This design was run with a modified .lib file in place of the original IHP SG13G2 PDK's. Gate delays, capacitances and power were changed (see the excerpt below), so these are not the results of the original IHP SG13G2. The PDK's .lef, .gds and wire RC files are unchanged.

===== src/rtl/instr_fetch_ctrl_if.sv =====
// instr_fetch_ctrl_if: ROM port and decode handshake between the fetch sequencer and its neighbours
interface instr_fetch_ctrl_if #(
    parameter int ADDR_W = 8,
    parameter int DATA_W = 32
);
    logic [ADDR_W-1:0] rom_addr;
    logic [DATA_W-1:0] rom_data;
    logic              instr_valid;
    logic              instr_ready;
    logic [DATA_W-1:0] instr_out;
    logic [ADDR_W-1:0] instr_pc;
    modport master (output rom_addr, instr_valid, instr_out, instr_pc, input rom_data, instr_ready);
    modport slave  (input rom_addr, instr_valid, instr_out, instr_pc, output rom_data, instr_ready);
endinterface


===== src/rtl/instr_fetch_ctrl.sv =====
// instr_fetch_ctrl: sequences ROM fetches, absorbs the ROM read latency and buffers words for decode
module instr_fetch_ctrl #(
    parameter int                ADDR_W    = 8,
    parameter int                DATA_W    = 32,
    parameter logic [ADDR_W-1:0] RESET_PC  = '0,
    parameter int                PC_STEP   = 4,
    parameter int                BUF_DEPTH = 2
) (
    input  logic              clk,
    input  logic              rst_n,
    input  logic              fetch_en_i,
    input  logic              redirect_i,
    input  logic [ADDR_W-1:0] redirect_pc_i,
    instr_fetch_ctrl_if.master bus
);
    localparam int CNT_W = $clog2(BUF_DEPTH + 1);
    localparam int PTR_W = $clog2(BUF_DEPTH);

    logic [ADDR_W-1:0] fetch_pc_q, fetch_pc_d, req_pc_q, req_pc_d;
    logic              req_valid_q, req_valid_d;
    logic [CNT_W-1:0]  count_q, count_d;
    logic [PTR_W-1:0]  rd_q, rd_d, wr_q, wr_d;
    logic [ADDR_W-1:0] pc_mem_q [BUF_DEPTH];
    logic [DATA_W-1:0] data_mem_q [BUF_DEPTH];
    logic              pop, push, issue;

    function automatic logic [PTR_W-1:0] nxt(input logic [PTR_W-1:0] p);
        return (p == PTR_W'(BUF_DEPTH - 1)) ? '0 : p + PTR_W'(1);
    endfunction

    assign bus.rom_addr    = fetch_pc_q;
    assign bus.instr_valid = count_q != '0;
    assign bus.instr_out   = data_mem_q[rd_q];
    assign bus.instr_pc    = pc_mem_q[rd_q];

    // Next-state: redirect flushes everything; issue only while the buffer has room for the in-flight word
    always_comb begin
        pop         = bus.instr_valid & bus.instr_ready;
        push        = req_valid_q & !redirect_i;
        issue       = fetch_en_i & !redirect_i &
                      ((CNT_W+1)'(count_q) + (CNT_W+1)'(req_valid_q) < (CNT_W+1)'(BUF_DEPTH) + (CNT_W+1)'(pop));
        fetch_pc_d  = redirect_i ? (redirect_pc_i & ~ADDR_W'(3)) :
                      issue ? fetch_pc_q + ADDR_W'(PC_STEP) : fetch_pc_q;
        req_valid_d = issue;
        req_pc_d    = issue ? fetch_pc_q : req_pc_q;
        count_d     = redirect_i ? '0 : count_q + CNT_W'(push) - CNT_W'(pop);
        rd_d        = redirect_i ? '0 : pop ? nxt(rd_q) : rd_q;
        wr_d        = redirect_i ? '0 : push ? nxt(wr_q) : wr_q;
    end

    // State registers and FIFO storage; the ROM word arriving this cycle belongs to req_pc_q
    always_ff @(posedge clk or negedge rst_n) begin
        if (!rst_n) begin
            fetch_pc_q  <= RESET_PC;
            req_pc_q    <= '0;
            req_valid_q <= 1'b0;
            count_q     <= '0;
            rd_q        <= '0;
            wr_q        <= '0;
            for (int i = 0; i < BUF_DEPTH; i++) begin
                pc_mem_q[i]   <= '0;
                data_mem_q[i] <= '0;
            end
        end else begin
            fetch_pc_q  <= fetch_pc_d;
            req_pc_q    <= req_pc_d;
            req_valid_q <= req_valid_d;
            count_q     <= count_d;
            rd_q        <= rd_d;
            wr_q        <= wr_d;
            if (push) begin
                pc_mem_q[wr_q]   <= req_pc_q;
                data_mem_q[wr_q] <= bus.rom_data;
            end
        end
    end
endmodule


===== src/flat_wrapper.sv =====
// flat-port wrapper written by rule: the top's interface ports become plain ports
module instr_fetch_ctrl_flat 
#(
    parameter int                ADDR_W    = 8,
    parameter int                DATA_W    = 32,
    parameter logic [ADDR_W-1:0] RESET_PC  = '0,
    parameter int                PC_STEP   = 4,
    parameter int                BUF_DEPTH = 2
)
  (clk, rst_n, fetch_en_i, redirect_i, redirect_pc_i, bus_rom_addr, bus_instr_valid, bus_instr_out, bus_instr_pc, bus_rom_data, bus_instr_ready);
  instr_fetch_ctrl_if #(.ADDR_W(ADDR_W), .DATA_W(DATA_W)) bus_i ();
  input  logic clk;
  input  logic rst_n;
  input  logic fetch_en_i;
  input  logic redirect_i;
  input  logic [ADDR_W-1:0] redirect_pc_i;
  output wire logic [$bits(bus_i.rom_addr)-1:0] bus_rom_addr;
  output wire logic [$bits(bus_i.instr_valid)-1:0] bus_instr_valid;
  output wire logic [$bits(bus_i.instr_out)-1:0] bus_instr_out;
  output wire logic [$bits(bus_i.instr_pc)-1:0] bus_instr_pc;
  input wire logic [$bits(bus_i.rom_data)-1:0] bus_rom_data;
  input wire logic [$bits(bus_i.instr_ready)-1:0] bus_instr_ready;
  assign bus_rom_addr = bus_i.rom_addr;
  assign bus_instr_valid = bus_i.instr_valid;
  assign bus_instr_out = bus_i.instr_out;
  assign bus_instr_pc = bus_i.instr_pc;
  assign bus_i.rom_data = bus_rom_data;
  assign bus_i.instr_ready = bus_instr_ready;
  instr_fetch_ctrl #(.ADDR_W(ADDR_W), .DATA_W(DATA_W), .RESET_PC(RESET_PC), .PC_STEP(PC_STEP), .BUF_DEPTH(BUF_DEPTH)) u_core (.clk(clk), .rst_n(rst_n), .fetch_en_i(fetch_en_i), .redirect_i(redirect_i), .redirect_pc_i(redirect_pc_i), .bus(bus_i));
endmodule

===== config.mk =====
export PLATFORM = ihp-sg13g2
export DESIGN_NAME = instr_fetch_ctrl_flat
export DESIGN_NICKNAME = d
export VERILOG_FILES = /design/src/rtl/instr_fetch_ctrl_if.sv /design/src/rtl/instr_fetch_ctrl.sv /design/src/flat_wrapper.sv
export SDC_FILE = /design/constraint.sdc
export NUM_CORES = 1
export LEC_CHECK = 0
export ABC_CLOCK_PERIOD_IN_PS = 2800
export BUFFER_PORTS_ARGS = -buffer_cell sg13g2_buf_2
export CAP_MARGIN = 25
export CORE_UTILIZATION = 60
export CTS_BUF_LIST = sg13g2_buf_4 sg13g2_buf_8
export DETAILED_ROUTE_END_ITERATION = 7
export HOLD_SLACK_MARGIN = 0.12
export LIB_FILES = /design/modified/sg13g2_stdcell_typ_1p20V_25C.lib
export PLACE_DENSITY = 0.92
export SYNTH_ARGS = -nofsm -noshare
export SYNTH_HDL_FRONTEND = slang
export SYNTH_SLANG_ARGS = --single-unit
export TNS_END_PERCENT = 50

===== constraint.sdc =====
create_clock -name clk -period 2.8 [get_ports clk]
set_input_delay 0.84 -clock clk [delete_from_list [all_inputs] [get_ports clk]]
set_output_delay 0.84 -clock clk [all_outputs]
set_load 0.005 [all_outputs]

===== ihp-sg13g2_excerpts/config.mk =====
# Some lines of ihp-sg13g2/config.mk
# The design's config.mk overrides what is set with ?=.
export DONT_USE_CELLS += \
sg13g2_lgcp_1 \
sg13g2_sighold \
sg13g2_slgcp_1 \
sg13g2_dfrbp_2
export IO_PLACER_V ?= Metal2
export IO_PLACER_H ?= Metal3
export MIN_ROUTING_LAYER    ?= Metal2
export MAX_ROUTING_LAYER    ?= Metal5

===== ihp-sg13g2_excerpts/tech.lef =====
# Some lines of ihp-sg13g2/lef/sg13g2_tech.lef
LAYER Metal2
  TYPE ROUTING ;
  DIRECTION VERTICAL ;
  PITCH 0.48 ;
  WIDTH 0.20 ;
END Metal2
LAYER Metal3
  TYPE ROUTING ;
  DIRECTION HORIZONTAL ;
  PITCH 0.42 ;
  WIDTH 0.20 ;
END Metal3
LAYER Metal4
  TYPE ROUTING ;
  DIRECTION VERTICAL ;
  PITCH 0.48 ;
  WIDTH 0.20 ;
END Metal4
LAYER Metal5
  TYPE ROUTING ;
  DIRECTION HORIZONTAL ;
  PITCH 0.42 ;
  WIDTH 0.20 ;
END Metal5
# Some lines of ihp-sg13g2/lef/sg13g2_stdcell.lef
SITE CoreSite
  CLASS CORE ;
  SIZE 0.48 BY 3.78 ;
END CoreSite

===== ihp-sg13g2_excerpts/setRC.tcl =====
# Some lines of ihp-sg13g2/setRC.tcl
# kohm/um and pF/um, for estimates until the routed wires are extracted.
set_layer_rc -layer Metal2 -resistance 2.53519E-03 -capacitance 1.69121E-04
set_layer_rc -layer Metal3 -resistance 1.54329E-03 -capacitance 1.82832E-04
set_layer_rc -layer Metal4 -resistance 6.31424E-04 -capacitance 1.66454E-04
set_layer_rc -layer Metal5 -resistance 6.84051E-04 -capacitance 8.57431E-05
set_wire_rc -signal -resistance 2.07259E-03 -capacitance 1.73072E-04
set_wire_rc -clock -resistance 2.48603E-03 -capacitance 1.44812E-04

===== ihp-sg13g2_excerpts/modified/cells.lib =====
/* modified .lib (not the original values) */
/* Excerpt of the modified library that the flow read. It holds, for a selection of cell families,
   the type with the most total area after synthesis of run 1. Some cells of the worst setup path
   after synthesis of run 1 are included. Delay tables are given for some arcs of that path, cut to
   the rows and columns near its slews and loads. Of an arc's conditions, only those that set its
   delay on the path are kept. Further tables are examples, with their first few index points only.
   Everything else is left out. */
/* /design/modified/sg13g2_stdcell_typ_1p20V_25C.lib (modified) */
library (sg13g2_stdcell_typ_1p20V_25C) {
  delay_model : table_lookup;
  capacitive_load_unit (1,pf);
  leakage_power_unit : "1pW";
  time_unit : "1ns";
  voltage_unit : "1V";
  nom_voltage : 1.2;
  power_lut_template (POWER_7x7ds1) {
    variable_1 : input_transition_time;
    variable_2 : total_output_net_capacitance;
  }
  lu_table_template (TIMING_DELAY_7x7ds1) {
    variable_1 : input_net_transition;
    variable_2 : total_output_net_capacitance;
  }
  power_lut_template (passive_POWER_7x1ds1) {
    variable_1 : input_transition_time;
  }
  cell (sg13g2_a22oi_1) {
    area : 10.8486;
    cell_leakage_power : 276.341;
    pin (Y) {
      direction : "output";
      function : "!((A1*A2)+(B1*B2))";
      max_capacitance : 0.3;
      timing () {
        related_pin : "A1";
        timing_sense : negative_unate;
        timing_type : combinational;
        cell_rise (TIMING_DELAY_7x7ds1) {
          index_1 ("0.0186, 0.0966, 0.174");
          index_2 ("0.001, 0.0234, 0.039");
          values ( \
            "0.0454233, 0.155862, 0.231622", \
            "0.0689035, 0.183839, 0.259913", \
            "0.0828664, 0.207126, 0.283881" \
          );
        }
      }
    }
    pin (A1) {
      direction : "input";
      capacitance : 0.00356915;
    }
    pin (A2) {
      direction : "input";
      capacitance : 0.00356004;
    }
    pin (B1) {
      direction : "input";
      capacitance : 0.00349355;
    }
    pin (B2) {
      direction : "input";
      capacitance : 0.0034677;
    }
  }
  cell (sg13g2_buf_1) {
    area : 7.2576;
    cell_leakage_power : 144.515;
    pin (X) {
      direction : "output";
      function : "A";
      max_capacitance : 0.3;
    }
    pin (A) {
      direction : "input";
      capacitance : 0.00237656;
    }
  }
  cell (sg13g2_buf_4) {
    area : 14.5152;
    pin (X) {
      direction : "output";
      function : "A";
      max_capacitance : 1.2;
      timing () {
        related_pin : "A";
        timing_sense : positive_unate;
        timing_type : combinational;
        cell_fall (TIMING_DELAY_7x7ds1) {
          index_1 ("0.0186, 0.0966");
          index_2 ("0.001, 0.0936, 0.156");
          values ( \
            "0.0412134, 0.0835864, 0.106959", \
            "0.0658978, 0.108936, 0.132413" \
          );
        }
      }
    }
    pin (A) {
      direction : "input";
      capacitance : 0.00388726;
    }
  }
  cell (sg13g2_dfrbpq_1) {
    area : 48.9888;
    cell_leakage_power : 1138.45;
    pin (Q) {
      direction : "output";
      function : "IQ";
      max_capacitance : 0.3;
      timing () {
        related_pin : "CLK";
        timing_sense : non_unate;
        timing_type : rising_edge;
        cell_rise (TIMING_DELAY_7x7ds1) {
          index_1 ("0.0186, 0.0966, 0.174");
          index_2 ("0.001, 0.0234");
          values ( \
            "0.14537, 0.206047", \
            "0.180311, 0.241523", \
            "0.204183, 0.265283" \
          );
        }
      }
    }
    pin (CLK) {
      direction : "input";
      capacitance : 0.00398834;
      internal_power () {
        rise_power (passive_POWER_7x1ds1) {
          index_1 ("0.0186, 0.0966");
          values ( \
            "0.00762229, 0.00735574" \
          );
        }
      }
    }
    pin (D) {
      direction : "input";
      capacitance : 0.00204425;
    }
    pin (RESET_B) {
      direction : "input";
      capacitance : 0.00732479;
    }
    ff (IQ,IQN) {
      clear : "RESET_B'";
      clocked_on : "CLK";
      next_state : "D";
    }
  }
  cell (sg13g2_inv_1) {
    area : 5.4432;
    cell_leakage_power : 99.5451;
    pin (Y) {
      direction : "output";
      function : "!(A)";
      max_capacitance : 0.3;
      timing () {
        related_pin : "A";
        timing_sense : negative_unate;
        timing_type : combinational;
        cell_rise (TIMING_DELAY_7x7ds1) {
          index_1 ("0.0186, 0.0966, 0.174");
          index_2 ("0.001, 0.0234, 0.039");
          values ( \
            "0.0259115, 0.10697, 0.161453", \
            "0.0501901, 0.160498, 0.217151", \
            "0.0623187, 0.202898, 0.266159" \
          );
        }
      }
    }
    pin (A) {
      direction : "input";
      capacitance : 0.00367034;
    }
  }
  cell (sg13g2_mux2_1) {
    area : 18.144;
    cell_leakage_power : 280.826;
    pin (X) {
      direction : "output";
      function : "(!S*A0)+(S*A1)";
      max_capacitance : 0.3;
      timing () {
        related_pin : "S";
        timing_sense : negative_unate;
        timing_type : combinational;
        when : "(A0 * !A1)";
        cell_rise (TIMING_DELAY_7x7ds1) {
          index_1 ("0.0186, 0.0966");
          index_2 ("0.001, 0.0234, 0.039");
          values ( \
            "0.0774265, 0.123819, 0.153086", \
            "0.0997382, 0.1462, 0.175477" \
          );
        }
      }
      internal_power () {
        related_pin : "S";
        rise_power (POWER_7x7ds1) {
          index_1 ("0.0186, 0.0966");
          index_2 ("0.001, 0.0234");
          values ( \
            "0.00608144, 0.00633644", \
            "0.00602024, 0.00626231" \
          );
        }
      }
    }
    pin (A0) {
      direction : "input";
      capacitance : 0.00291958;
    }
    pin (A1) {
      direction : "input";
      capacitance : 0.00302884;
    }
    pin (S) {
      direction : "input";
      capacitance : 0.00530283;
    }
  }
  cell (sg13g2_nand3_1) {
    area : 9.072;
    cell_leakage_power : 113.34;
    pin (Y) {
      direction : "output";
      function : "!(A*B*C)";
      max_capacitance : 0.3;
      timing () {
        related_pin : "A";
        timing_sense : negative_unate;
        timing_type : combinational;
        cell_rise (TIMING_DELAY_7x7ds1) {
          index_1 ("0.0186, 0.0966");
          index_2 ("0.001, 0.0234");
          values ( \
            "0.0204949, 0.0715098", \
            "0.0394354, 0.105894" \
          );
        }
      }
      internal_power () {
        related_pin : "C";
        rise_power (POWER_7x7ds1) {
          index_1 ("0.0186, 0.0966");
          index_2 ("0.001, 0.0234, 0.039");
          values ( \
            "0.00211882, 0.00212955, 0.00209386", \
            "0.00192754, 0.00203343, 0.00202821" \
          );
        }
      }
    }
    pin (A) {
      direction : "input";
      capacitance : 0.00348452;
    }
    pin (B) {
      direction : "input";
      capacitance : 0.00364148;
    }
    pin (C) {
      direction : "input";
      capacitance : 0.0036048;
    }
  }
  cell (sg13g2_nor2b_1) {
    area : 9.072;
    cell_leakage_power : 234.464;
    pin (Y) {
      direction : "output";
      function : "!(A+!B_N)";
      max_capacitance : 0.3;
    }
    pin (A) {
      direction : "input";
      capacitance : 0.00333277;
    }
    pin (B_N) {
      direction : "input";
      capacitance : 0.00258316;
    }
  }
  cell (sg13g2_nor2b_2) {
    area : 12.7008;
    pin (Y) {
      direction : "output";
      function : "!(A+!B_N)";
      max_capacitance : 0.6;
      timing () {
        related_pin : "B_N";
        timing_sense : positive_unate;
        timing_type : combinational;
        cell_rise (TIMING_DELAY_7x7ds1) {
          index_1 ("0.0186, 0.0966");
          index_2 ("0.001, 0.0468");
          values ( \
            "0.0785573, 0.213982", \
            "0.116584, 0.252127" \
          );
        }
      }
    }
    pin (A) {
      direction : "input";
      capacitance : 0.00646568;
    }
    pin (B_N) {
      direction : "input";
      capacitance : 0.00305574;
    }
  }
  cell (sg13g2_o21ai_1) {
    area : 9.072;
    cell_leakage_power : 264.678;
    pin (Y) {
      direction : "output";
      function : "!((A1+A2)*B1)";
      max_capacitance : 0.3;
      timing () {
        related_pin : "A1";
        timing_sense : negative_unate;
        timing_type : combinational;
        cell_fall (TIMING_DELAY_7x7ds1) {
          index_1 ("0.0186, 0.0966, 0.174");
          index_2 ("0.001, 0.0234");
          values ( \
            "0.054221, 0.165419", \
            "0.0856583, 0.206569", \
            "0.105167, 0.241369" \
          );
        }
      }
    }
    pin (A1) {
      direction : "input";
      capacitance : 0.00360756;
    }
    pin (A2) {
      direction : "input";
      capacitance : 0.00357444;
    }
    pin (B1) {
      direction : "input";
      capacitance : 0.0034343;
    }
  }
  cell (sg13g2_or2_2) {
    area : 10.8864;
    cell_leakage_power : 203.424;
    pin (X) {
      direction : "output";
      function : "(A+B)";
      max_capacitance : 0.6;
      timing () {
        related_pin : "A";
        timing_sense : positive_unate;
        timing_type : combinational;
        cell_rise (TIMING_DELAY_7x7ds1) {
          index_1 ("0.0186, 0.0966, 0.174");
          index_2 ("0.001, 0.0468");
          values ( \
            "0.0459384, 0.095349", \
            "0.0746042, 0.124545", \
            "0.0941864, 0.145606" \
          );
        }
      }
    }
    pin (A) {
      direction : "input";
      capacitance : 0.00250521;
    }
    pin (B) {
      direction : "input";
      capacitance : 0.0023293;
    }
  }
  cell (sg13g2_tielo) {
    area : 7.2576;
    cell_leakage_power : 72.8885;
    pin (L_LO) {
      direction : "output";
      function : "0";
    }
  }
  cell (sg13g2_xnor2_1) {
    area : 14.5152;
    cell_leakage_power : 220.087;
    pin (Y) {
      direction : "output";
      function : "!(A^B)";
      max_capacitance : 0.3;
      timing () {
        related_pin : "A";
        timing_sense : non_unate;
        timing_type : combinational;
        cell_rise (TIMING_DELAY_7x7ds1) {
          index_1 ("0.0186, 0.0966");
          index_2 ("0.001, 0.0234, 0.039");
          values ( \
            "0.0407971, 0.139811, 0.20726", \
            "0.0614534, 0.163937, 0.231659" \
          );
        }
      }
    }
    pin (A) {
      direction : "input";
      capacitance : 0.00539692;
    }
    pin (B) {
      direction : "input";
      capacitance : 0.00488478;
    }
  }
}

Results with the modified .lib:
# Use of the excerpt's cells after synthesis of run 1
synth_cell_usage:
  columns: ["cell_type", "n", "area_um2"]
  rows:
  - ["dfrbpq_1", 93, 4556.0]
  - ["mux2_1", 120, 2177.3]
  - ["nand3_1", 12, 108.9]
  - ["buf_1", 12, 87.1]
  - ["o21ai_1", 8, 72.6]
  - ["a22oi_1", 5, 54.2]
  - ["nor2b_1", 5, 45.4]
  - ["nor2b_2", 3, 38.1]
  - ["xnor2_1", 2, 29.0]
  - ["inv_1", 5, 27.2]
  - ["buf_4", 1, 14.5]
  - ["or2_2", 1, 10.9]
  - ["tielo", 1, 7.3]
  - ["types not in the excerpt (12)", 35, 359.3]
  - ["total", 303, 7587.6]

# Slew, load and delay along the worst setup path after synthesis of run 1
# Ideal clock, no wire load.
synth_launch:
  path_kind: "input-to-reg"
  port_arrival_ns: 0.8400
synth_path_arcs:
  columns: ["cell_type", "pins", "edge_in_out", "input_slew_ns", "load_pF", "arc_delay_ns"]
  rows:
  - ["nor2b_2", "B_N -> Y", "rise -> rise", 0.0000, 0.0069, 0.0870]
  - ["nor2b_2", "B_N -> Y", "rise -> rise", 0.0472, 0.0260, 0.1663]
  - ["o21ai_1", "A1 -> Y", "rise -> fall", 0.1259, 0.0037, 0.1084]
  - ["buf_4", "A -> X", "fall -> fall", 0.0625, 0.0351, 0.0708]
  - ["mux2_1", "S -> X", "fall -> rise", 0.0280, 0.0020, 0.0822]
synth_path_end:
  arrival_time_ns: 1.3548
  t_required_ns: 2.6926
  path_slack_ns: 1.3378

Results with the modified .lib:
==> results by group, run 1 <==
Power
  – Leakage power: 0.3981 µW
  – Cell Pwr Density: 339.5 mW/mm²
  – Peak VDD IR: 5.218 mV

STA
  – Final min period: 1824 ps
  – Worst hold slack: 264.5 ps
  – Slew margin rel.: 0.7508
  – RSZ-0062 raised after global routing: false
  – Pins over their fanout limit: 1
  – Clock Skew: 2.244 ps
  – Period Utilization, post-route: 0.6514
  – Slew Limit Fails: 0
  – Fmax: 548.2 MHz
  – Final setup violating endpoints: 0
  – Worst-margin pin slew: 624.9 ps
  – Final Hold Fails: 0
  – TNS Setup: 0 ps
  – Setup WS post-layout: 976.0 ps

Clocking
  – CTS Buf Count: 17
  – TritonCTS clock tree: built
  – Post-CTS Resized: 0
  – Clk buf depth: 2
  – Clk root buf: buf_4
  – Hold_buf cts: 0
  – H-tree levels: 4
  – Clock edge transition at the registers on the reported setup and hold paths: 20 ps
  – # Post-CTS Setup Buffers: 0
  – Clock sinks: 93
  – Worst-Skew Late Latency: 220 ps

Drt
  – Wire length per cell: 30.52 µm
  – Overall routed net length: 13,060 µm
  – Drt first pass iters: 4
  – DRC violations left: 0
  – Vias per inst: 6.488
  – Iter 0 DRT Violations: 211
  – Via count: 2,777
  – Post-DRT Antenna Nets: 0

Global route
  – GRT Total Usage: 0.08506
  – Pin count of the biggest net entering global routing: 17
  – Gr ovfl total: 0
  – Vias in the first global route: 2,996
  – Global-route wire length before repair: 20,610 µm
  – Initial antenna violation count: 0

Worst setup path
  – Worst r2r path cells: 5
  – WS Path Type: reg -> out
  – CP Launch Point: u_core.rd_q$_DFFE_PN0P_
  – FF-to-FF setup slack: 1420 ps
  – Worst reg2reg startpoint: u_core.req_valid_q$_DFF_PN0_
  – Crit start category: flip-flop
  – Reg2reg end: u_core.data_mem_q[46]$_DFFE_PN0P_
  – Crit path DAT: 980 ps
  – Critical Path RT: 1960 ps
  – Crit Path Max Fanout: 8
  – Worst Setup EP: bus_instr_out[19]
  – Worst Setup End Kind: primary output

Outcome
  – Status: finished with violations
  – Failing checks: fanout limit

Floorplanning
  – Tapcell count: 0
  – IO Pins: 94
  – Row count: 29
  – Die height: 147.5 µm
  – DIE AREA: 0.02174 mm²
  – Die X: 147.5 µm
  – Starting Density: 0.6189
  – Core box area: 0.01226 mm²

Placement
  – Port Buffer Count: 87
  – Post-Place Setup Slack: 720.7 ps
  – GPL Wtd Cong: 0.5118
  – Cell Area, Placed: 0.008464 mm²
  – Hpwl dp: 10,070 µm

Cells and area
  – Commonest non-fill, non-tap cell in the layout: mux2_1
  – Layout cell share with drive strength beyond 1: 0.2710
  – Commonest non-fill, non-tap cells in the layout: mux2_1, dfrbpq_1, buf_2, buf_1, buf_8
  – Fin area: 0.008900 mm²
  – Area grow syn2layout: 17.29%
  – ANT cells: 0
  – Final Core Density: 0.7259
  – Net count, final: 472

Logic synthesis
  – Post-synth top area cell: dfrbpq_1
  – Area fraction of the dominant cell type after synthesis: 0.6004
  – Cells after Synth: 303
  – Synth top area cells: dfrbpq_1, mux2_1, nand3_1
  – Mapped Area: 0.007588 mm²
  – Yosys warns: 1
  – Yosys reg bits: 93
  – Syn Area/Cell: 25.04 µm²
  – Synth unique cells: 25
  – Sequential-to-total area share from yosys stat: 0.6004

Run
  – Max Cap Viol: 0

Worst hold path
  – Hold Path Class: reg -> reg
  – Hold_sp: u_core.data_mem_q[26]$_DFFE_PN0P_
## Yosys cell counts
cell / count
buf_1: 12
a21oi_2: 1
nand2_1: 4
nor2b_2: 3
a21o_1: 1
buf_16: 1
nand2b_1: 3
o21ai_1: 8
nor3_1: 5
buf_4: 1
inv_1: 5
dfrbpq_1: 93
nor4_1: 1
buf_2: 6
xnor2_1: 2
xor2_1: 1
nand4_1: 4
tielo: 1
mux2_1: 120
a22oi_1: 5
a21oi_1: 2
or2_2: 1
nand3_1: 12
nor2b_1: 5
nor2_1: 6
## power by group
part           switching (µW)  total, µW  internal, µW
registers                 168       1800          1630
clock network             379        683           303
logic                     246        537           291
total                     793       3020          2230
## how the worst min path moves through the flow
stage	endpoint	slack, ps	cells after the start
floorplan	u_core.data_mem_q[32]$_DFFE_PN0P_	250	1
finish	u_core.data_mem_q[26]$_DFFE_PN0P_	260	1
detailed placement	u_core.data_mem_q[40]$_DFFE_PN0P_	260	1
global placement	u_core.data_mem_q[59]$_DFFE_PN0P_	260	1
CTS	u_core.data_mem_q[40]$_DFFE_PN0P_	270	1
global route	u_core.data_mem_q[17]$_DFFE_PN0P_	270	1
## area by class of cell
cell class	count	area, µm²
Clock buffer	20	435.5
Fill cell	501	3360
Inverter	5	27.22
Multi-Input combinational cell	184	2796
Sequential cell	93	4556
Tie cell	4	29.03
Timing Repair Buffer	122	1056
## per-layer routing
metal	routed length [µm]	GRT usage
Metal2	7002	0.2236
Metal4	361	0.0002129
Metal3	5699	0.1279
Metal5	0	0
## worst max-delay path, cell delays in order, from the launching register on
cell and delay (ps):
dfrbpq_1 230, buf_1 170, buf_1 180, mux2_1 140
buf_2 60
## state kept, by name, summed over array words and instances (netlist names)
register	count
u_core.data_mem_q	64
u_core.req_pc_q	6
u_core.wr_q	1
u_core.pc_mem_q	12
u_core.count_q	2
u_core.req_valid_q	1
u_core.rd_q	1
u_core.bus.rom_addr	6
## cell families (layout without fill, tap and decap cells)
kind of cell | after synthesis | after routing | share of synthesized area
AO/OA/AOI/OAI | 17 | 17 | 0.02269
XOR/XNOR | 3 | 3 | 0.005739
buffers and inverters | 25 | 147 | 0.03013
flip-flops | 93 | 93 | 0.6004
multiplexers | 120 | 120 | 0.2870
other | 1 | 4 | 0.0009565
AND/OR/NAND/NOR | 44 | 44 | 0.05309
## through the flow
| stage | std cells | power (µW) |
|---|---|---|
| final | 428 | 3021 |
| after detailed placement | 408 | 2349 |
| after CTS | 428 | 3045 |
| after global placement | 408 | 2301 |
| after floorplan | 306 | 2069 |
| after global routing | 428 | 3180 |
Note: power is estimated with default switching activity, not from simulation.
==> run 2: changes to the inputs <==
- ABC_CLOCK_PERIOD_IN_PS: 2800 -> 1500
- CORE_UTILIZATION: 60 -> 50
- PLACE_DENSITY: 0.92 -> 0.82
- clock period: 2.8 -> 1.5 ns (I/O delays scaled with it)
Results with the modified .lib:
==> run 2 against run 1 <==
Compared with the run above: the flow still finishes with violations (fanout limit); worst setup slack got worse by 780 ps; sequential share of layout area is 0.44 points lower; critical path type unchanged; non-clock buffer count is 5 higher; combinational power grew 86%; worst hold slack about the same; sequential cell count unchanged; clock-buffer cell count did not move; register-to-register slack lost 950 ps; via count down 4.6%.
==> results by group, run 2 (synthesis gave the netlist of run 1 again) <==
Clocking
  – Hold_buf cts: 0 (unchanged)
  – Clock sinks: 93 (unchanged)
  – Clock edge transition at the registers on the reported setup and hold paths: 20 ps (about the same)
  – TritonCTS clock tree: built
  – H-tree levels: 4 (unchanged)
  – Clk buf depth: 2 (unchanged)
  – Worst-Skew Late Latency: 210 ps (about the same)
  – CTS Buf Count: 17 (unchanged)
  – Clk root buf: buf_4
  – Post-CTS Resized: 0 (unchanged)
  – # Post-CTS Setup Buffers: 0 (unchanged)

Worst hold path
  – Hold Path Class: reg -> reg
  – Hold_sp: u_core.pc_mem_q[11]$_DFFE_PN0P_

Global route
  – Global-route wire length before repair: 19,760 µm (-4.1%)
  – Initial antenna violation count: 0 (unchanged)
  – Gr ovfl total: 0 (unchanged)
  – Pin count of the biggest net entering global routing: 17 (unchanged)
  – GRT Total Usage: 0.07095 (-0.01412)
  – Vias in the first global route: 2,964 (-1.1%)

Outcome
  – Status: finished with violations
  – Failing checks: fanout limit

STA
  – RSZ-0062 raised after global routing: false
  – TNS Setup: 0 ps (unchanged)
  – Period Utilization, post-route: 0.8710
  – Final min period: 1306 ps
  – Clock Skew: 2.255 ps (+0.01095 ps)
  – Worst hold slack: 264.3 ps (-0.1750 ps)
  – Final Hold Fails: 0 (unchanged)
  – Worst-margin pin slew: 227.1 ps (-397.7 ps)
  – Slew margin rel.: 0.9094 (+0.1586)
  – Slew Limit Fails: 0 (unchanged)
  – Pins over their fanout limit: 1 (unchanged)
  – Final setup violating endpoints: 0 (unchanged)
  – Fmax: 765.4 MHz

Floorplanning
  – Row count: 32 (+10%)
  – IO Pins: 94 (unchanged)
  – Tapcell count: 0 (unchanged)
  – Die height: 158.2 µm (+7.3%)
  – DIE AREA: 0.02502 mm² (+15%)
  – Core box area: 0.01486 mm² (+21%)
  – Die X: 158.2 µm (+7.3%)
  – Starting Density: 0.5105 (-0.1084)

Worst setup path
  – CP Launch Point: u_core.rd_q$_DFFE_PN0P_
  – WS Path Type: reg -> out
  – Critical Path RT: 1050 ps (-910 ps)
  – Crit Path Max Fanout: 8 (unchanged)
  – Worst reg2reg startpoint: u_core.req_valid_q$_DFF_PN0_
  – FF-to-FF setup slack: 470 ps (-950 ps)
  – Crit path DAT: 860 ps (-120 ps)
  – Worst Setup End Kind: primary output
  – Crit start category: flip-flop

Drt
  – Drt first pass iters: 4 (unchanged)
  – Overall routed net length: 12,880 µm (-1.4%)
  – WL Metal4: 222 µm (-39%)
  – Via count: 2,649 (-4.6%)
  – Vias per inst: 6.118 (-5.7%)
  – Metal2 WL: 6769 µm (-3.3%)
  – Wire length per cell: 29.75 µm (-2.5%)
  – Post-DRT Antenna Nets: 0 (unchanged)
  – Metal3 Wirelength: 5890 µm (+3.4%)
  – Iter 0 DRT Violations: 88 (-58%)
  – DRC violations left: 0 (unchanged)

Cells and area
  – Area of the multi-input gates: 0.002796 mm² (unchanged)
  – Commonest non-fill, non-tap cells in the layout: mux2_1, dfrbpq_1, buf_2, buf_1, buf_8
  – Max FFs per register: 64 (unchanged)
  – Final Core Density: 0.6040 (-0.1219)
  – Fillers: 722 (+44%)
  – Fin area: 0.008978 mm² (+0.88%)
  – Area grow syn2layout: 18.32%
  – Top Registers: u_core.data_mem_q (64), u_core.pc_mem_q (12)
  – Net count, final: 477 (+1.1%)
  – Non-Filler Instances: 433 (+1.2%)
  – Commonest non-fill, non-tap cell in the layout: mux2_1
  – Top reg by flops: u_core.data_mem_q
  – ANT cells: 0 (unchanged)
  – Reg area: 0.004556 mm² (unchanged)
  – Layout cell share with drive strength beyond 1: 0.2818 (+0.01073)

Placement
  – Placed cells: 413 (+1.2%)
  – Port Buffer Count: 87 (unchanged)
  – Cell Area, Placed: 0.008542 mm² (+0.92%)
  – GPL Wtd Cong: 0.5240 (+2.4%)
  – Hpwl dp: 10,040 µm (-0.26%)

Power
  – Cell Pwr Density: 626.9 mW/mm² (+85%)
  – Peak VDD IR: 13.76 mV (+160%)
  – Leakage power: 0.5953 µW (+50%)

Run
  – Max Cap Viol: 0 (unchanged)
run 2: cell types whose count changed in the layout (fill, tap and decap cells not counted):
| cell | change |
|---|---|
| buf_8 | +1 |
| buf_2 | +2 |
| buf_1 | -1 |
| buf_4 | +3 |
run 2: power breakdown:
| part | switching [µW] | total [µW] | internal [µW] |
|---|---|---|---|
| combinational | 450 | 999 | 549 |
| clock | 712 | 1280 | 566 |
| sequential | 301 | 3350 | 3050 |
run 2: worst paths after layout:
| check | to | cells after the start |
|---|---|---|
| setup / recovery | bus_instr_out[17] | 4 |
| hold / removal | u_core.pc_mem_q[11]$_DFFE_PN0P_ | 1 |
| setup reg to reg | u_core.data_mem_q[59]$_DFFE_PN0P_ | 6 |
| hold reg to reg | u_core.pc_mem_q[11]$_DFFE_PN0P_ | 1 |
| max in group asynchronous | u_core.wr_q$_DFFE_PN0P_ | 3 |
| min in group asynchronous | u_core.data_mem_q[63]$_DFFE_PN0P_ | 1 |
run 2: per-stage QoR:
| stage | power [µW] | setup slack, ps |
|---|---|---|
| after global routing | 5929 | 117.6 |
| after detailed placement | 4380 | 248.3 |
| final | 5628 | 193.5 |
| after CTS | 5688 | 170.9 |
| after global placement | 4311 | 275.8 |
| after floorplan | 3862 | 427.8 |
run 2: area by class of cell:
type                            count  share of cell area
Multi-Input combinational cell    184              0.3114
Sequential cell                    93              0.5075
Timing Repair Buffer              127              0.1263
Clock buffer                       20             0.04850
Tie cell                            4            0.003234
Inverter                            5            0.003032
run 2: worst max-delay path, cell delays in order, from the launching register on:
cell,delay [ps]
dfrbpq_1,270
buf_4,120
buf_4,80
mux2_1,110
buf_2,50
run 2: per-layer routing:
metal / track usage / share of wire / vias up
Metal1: - / - / 1416
Metal4: 0 / 0.017 / 0
Metal2: 0.1737 / 0.53 / 1193
Metal3: 0.1162 / 0.46 / 40
Metal5: 0 / 0 / -
==> run 3: changes to the inputs <==
- CAP_MARGIN: 25 -> 20
- PLACE_DENSITY: 0.82 -> 0.79
Results with the modified .lib:
==> run 3 against run 2 <==
Compared with the run above: final cell count grew 0.92%; worst setup slack lost 34 ps; the run still ends with fanout limit unresolved; largest cell class unchanged; clock skew is essentially flat; sequential share of layout area shrank 0.11 points; register-to-register slack lost 30 ps; clock-buffer cell count is the same; first-iteration DRC count grew 30%; die area is the same; clock power is essentially flat; sequential power is essentially flat.
==> results by group, run 3 (synthesis gave the netlist of run 1 again) <==
Placement
  – Placed cells: 417 (+0.97%)
  – GPL Wtd Cong: 0.5041 (-3.8%)
  – Cell Area, Placed: 0.008562 mm² (+0.23%)
  – Hpwl dp: 9741 µm (-3.0%)
  – Port Buffer Count: 87 (unchanged)

Clocking
  – Clk buf depth: 2 (unchanged)
  – Clk root buf: buf_4
  – # Post-CTS Setup Buffers: 0 (unchanged)
  – Clock sinks: 93 (unchanged)
  – H-tree levels: 4 (unchanged)
  – Worst-Skew Late Latency: 210 ps (about the same)
  – CTS Buf Count: 17 (unchanged)
  – Post-CTS Resized: 0 (unchanged)
  – Hold_buf cts: 0 (unchanged)
  – Clock edge transition at the registers on the reported setup and hold paths: 20 ps (about the same)
  – TritonCTS clock tree: built

STA
  – TNS Setup: 0 ps (unchanged)
  – Final setup violating endpoints: 0 (unchanged)
  – Final Hold Fails: 0 (unchanged)
  – Worst-margin pin slew: 234.8 ps (+7.643 ps)
  – RSZ-0062 raised after global routing: false
  – Period Utilization, post-route: 0.8934 (+0.02242)
  – Pins over their fanout limit: 1 (unchanged)
  – Slew Limit Fails: 0 (unchanged)
  – Slew margin rel.: 0.9064 (-0.003048)
  – Final min period: 1340 ps (+33.63 ps)
  – Worst hold slack: 263.4 ps (-0.9160 ps)
  – Clock Skew: 1.840 ps (-0.4142 ps)
  – Fmax: 746.2 MHz (-2.5%)

Worst setup path
  – Worst Setup End Kind: primary output
  – Worst-path cell chain: buf_1 -> buf_4 -> mux2_1 -> buf_2
  – Crit-path max cell delay: 300 ps (+30 ps)
  – Critical Path RT: 1050 ps (about the same)
  – WS Path Type: reg -> out
  – FF-to-FF setup slack: 440 ps (-30 ps)
  – Slowest CP cell: dfrbpq_1
  – Crit start category: flip-flop
  – Crit path DAT: 890 ps (+30 ps)
  – Crit Path Max Fanout: 8 (unchanged)

Cells and area
  – Area grow syn2layout: 18.58%
  – Top Registers: u_core.data_mem_q (64), u_core.pc_mem_q (12)
  – ANT cells: 0 (unchanged)
  – Top reg by flops: u_core.data_mem_q
  – Commonest non-fill, non-tap cell in the layout: mux2_1
  – Net count, final: 481 (+0.84%)
  – Commonest non-fill, non-tap cells in the layout: mux2_1, buf_2, dfrbpq_1, buf_1, buf_8
  – Non-Filler Instances: 437 (+0.92%)
  – Fin area: 0.008998 mm² (+0.22%)
  – Max FFs per register: 64 (unchanged)
  – Layout cell share with drive strength beyond 1: 0.2815 (-0.0002907)

Global route
  – GRT Total Usage: 0.07086 (-0.00008057)
  – Gr ovfl total: 0 (unchanged)
  – Vias in the first global route: 3,075 (+3.7%)
  – Initial antenna violation count: 0 (unchanged)
  – Pin count of the biggest net entering global routing: 17 (unchanged)
  – Global-route wire length before repair: 19,830 µm (+0.36%)

Floorplanning
  – Core box area: 0.01486 mm² (unchanged)
  – Tapcell count: 0 (unchanged)
  – IO Pins: 94 (unchanged)
  – DIE AREA: 0.02502 mm² (unchanged)
  – Starting Density: 0.5105 (unchanged)
  – Die height: 158.2 µm (unchanged)
  – Row count: 32 (unchanged)
  – Die X: 158.2 µm (unchanged)

Power
  – Switch Pwr: 1445 µW (-1.3%)
  – Clock power frac: 0.228 (about the same)
  – Seq pwr share: 0.595 (about the same)
  – Cell Pwr Density: 623.5 mW/mm² (-0.55%)
  – Logic pwr share: 0.177 (about the same)
  – Switch share: 0.2575 (-0.002505)
  – Leakage power: 0.5906 µW (-0.80%)
  – P_int: 4165 µW (about the same)
  – Peak VDD IR: 5.876 mV (-57%)
  – Final Total Pwr: 5610 µW (-0.33%)

Drt
  – Metal2 WL: 6612 µm (-2.3%)
  – DRC violations left: 0 (unchanged)
  – Iter 0 DRT Violations: 114 (+30%)
  – Wire length per cell: 28.84 µm (-3.1%)
  – Vias per inst: 6.085 (-0.54%)
  – WL Metal4: 96 µm (-57%)
  – Via count: 2,659 (+0.38%)
  – Overall routed net length: 12,600 µm (-2.2%)
  – Metal3 Wirelength: 5890 µm (unchanged)
  – Post-DRT Antenna Nets: 0 (unchanged)
  – Drt first pass iters: 4 (unchanged)

Outcome
  – Failing checks: fanout limit
  – Status: finished with violations

Run
  – Max Cap Viol: 0 (unchanged)

Worst hold path
  – Hold Path Class: reg -> reg
-- run 3: changes by cell type in the layout (fill, tap and decap cells not counted), sizes merged --
cell	previous run	this run
buf	147	151
-- run 3: per-layer routing --
layer   vias up  track usage  part of all wire
Metal5        -            0           0.00032
Metal3       24       0.1212              0.47
Metal2     1211       0.1669              0.52
Metal4        2            0            0.0076
Metal1     1422            -                 -
-- run 3: worst paths after layout --
path / from / to / depth (start not counted)
worst min register to register: u_core.data_mem_q[55]$_DFFE_PN0P_ / u_core.data_mem_q[55]$_DFFE_PN0P_ / 1
worst max-delay path: u_core.rd_q$_DFFE_PN0P_ / bus_instr_pc[5] / 4
min in group asynchronous: rst_n / u_core.pc_mem_q[12]$_DFFE_PN0P_ / 1
worst max register to register: u_core.req_valid_q$_DFF_PN0_ / u_core.pc_mem_q[10]$_DFFE_PN0P_ / 5
worst min-delay path: u_core.data_mem_q[55]$_DFFE_PN0P_ / u_core.data_mem_q[55]$_DFFE_PN0P_ / 1
max in group asynchronous: rst_n / u_core.data_mem_q[17]$_DFFE_PN0P_ / 3
-- run 3: stage by stage --
| step | util | setup slack (ps) |
|---|---|---|
| 6_report | 0.6053 | 159.9 |
| 5_1_grt | 0.6053 | 85.33 |
| 4_1_cts | 0.6053 | 143.8 |
| 3_5_place_dp | 0.5761 | 260.0 |
| 3_3_place_gp | 0.5761 | 266.7 |
| 2_1_floorplan | - | 427.8 |
-- run 3: cell type report --
class / count / area, µm²
fillers: 731 / 5866
flip-flops and latches: 93 / 4556
multi-input cells: 184 / 2796
repair buffers: 131 / 1154
clock buffers: 20 / 435.5
tie cells: 4 / 29.03
inverters: 5 / 27.22
-- run 3: critical path, delay by kind of cell (launching register included) --
family | cells | cell delay (ps)
buffers and inverters | 3 | 260
flip-flops | 1 | 300
multiplexers | 1 | 120
-- run 3: power by group through the flow --
| stage | sequential (µW) | combinational, µW | clock (µW) |
|---|---|---|---|
| 2_1_floorplan | 3260 | 601 | 0 |
| 3_3_place_gp | 3330 | 985 | 0 |
| 3_5_place_dp | 3360 | 1000 | 0 |
| 4_1_cts | 3350 | 1020 | 1310 |
| 5_1_grt | 3410 | 1120 | 1390 |
| 6_report | 3340 | 992 | 1280 |
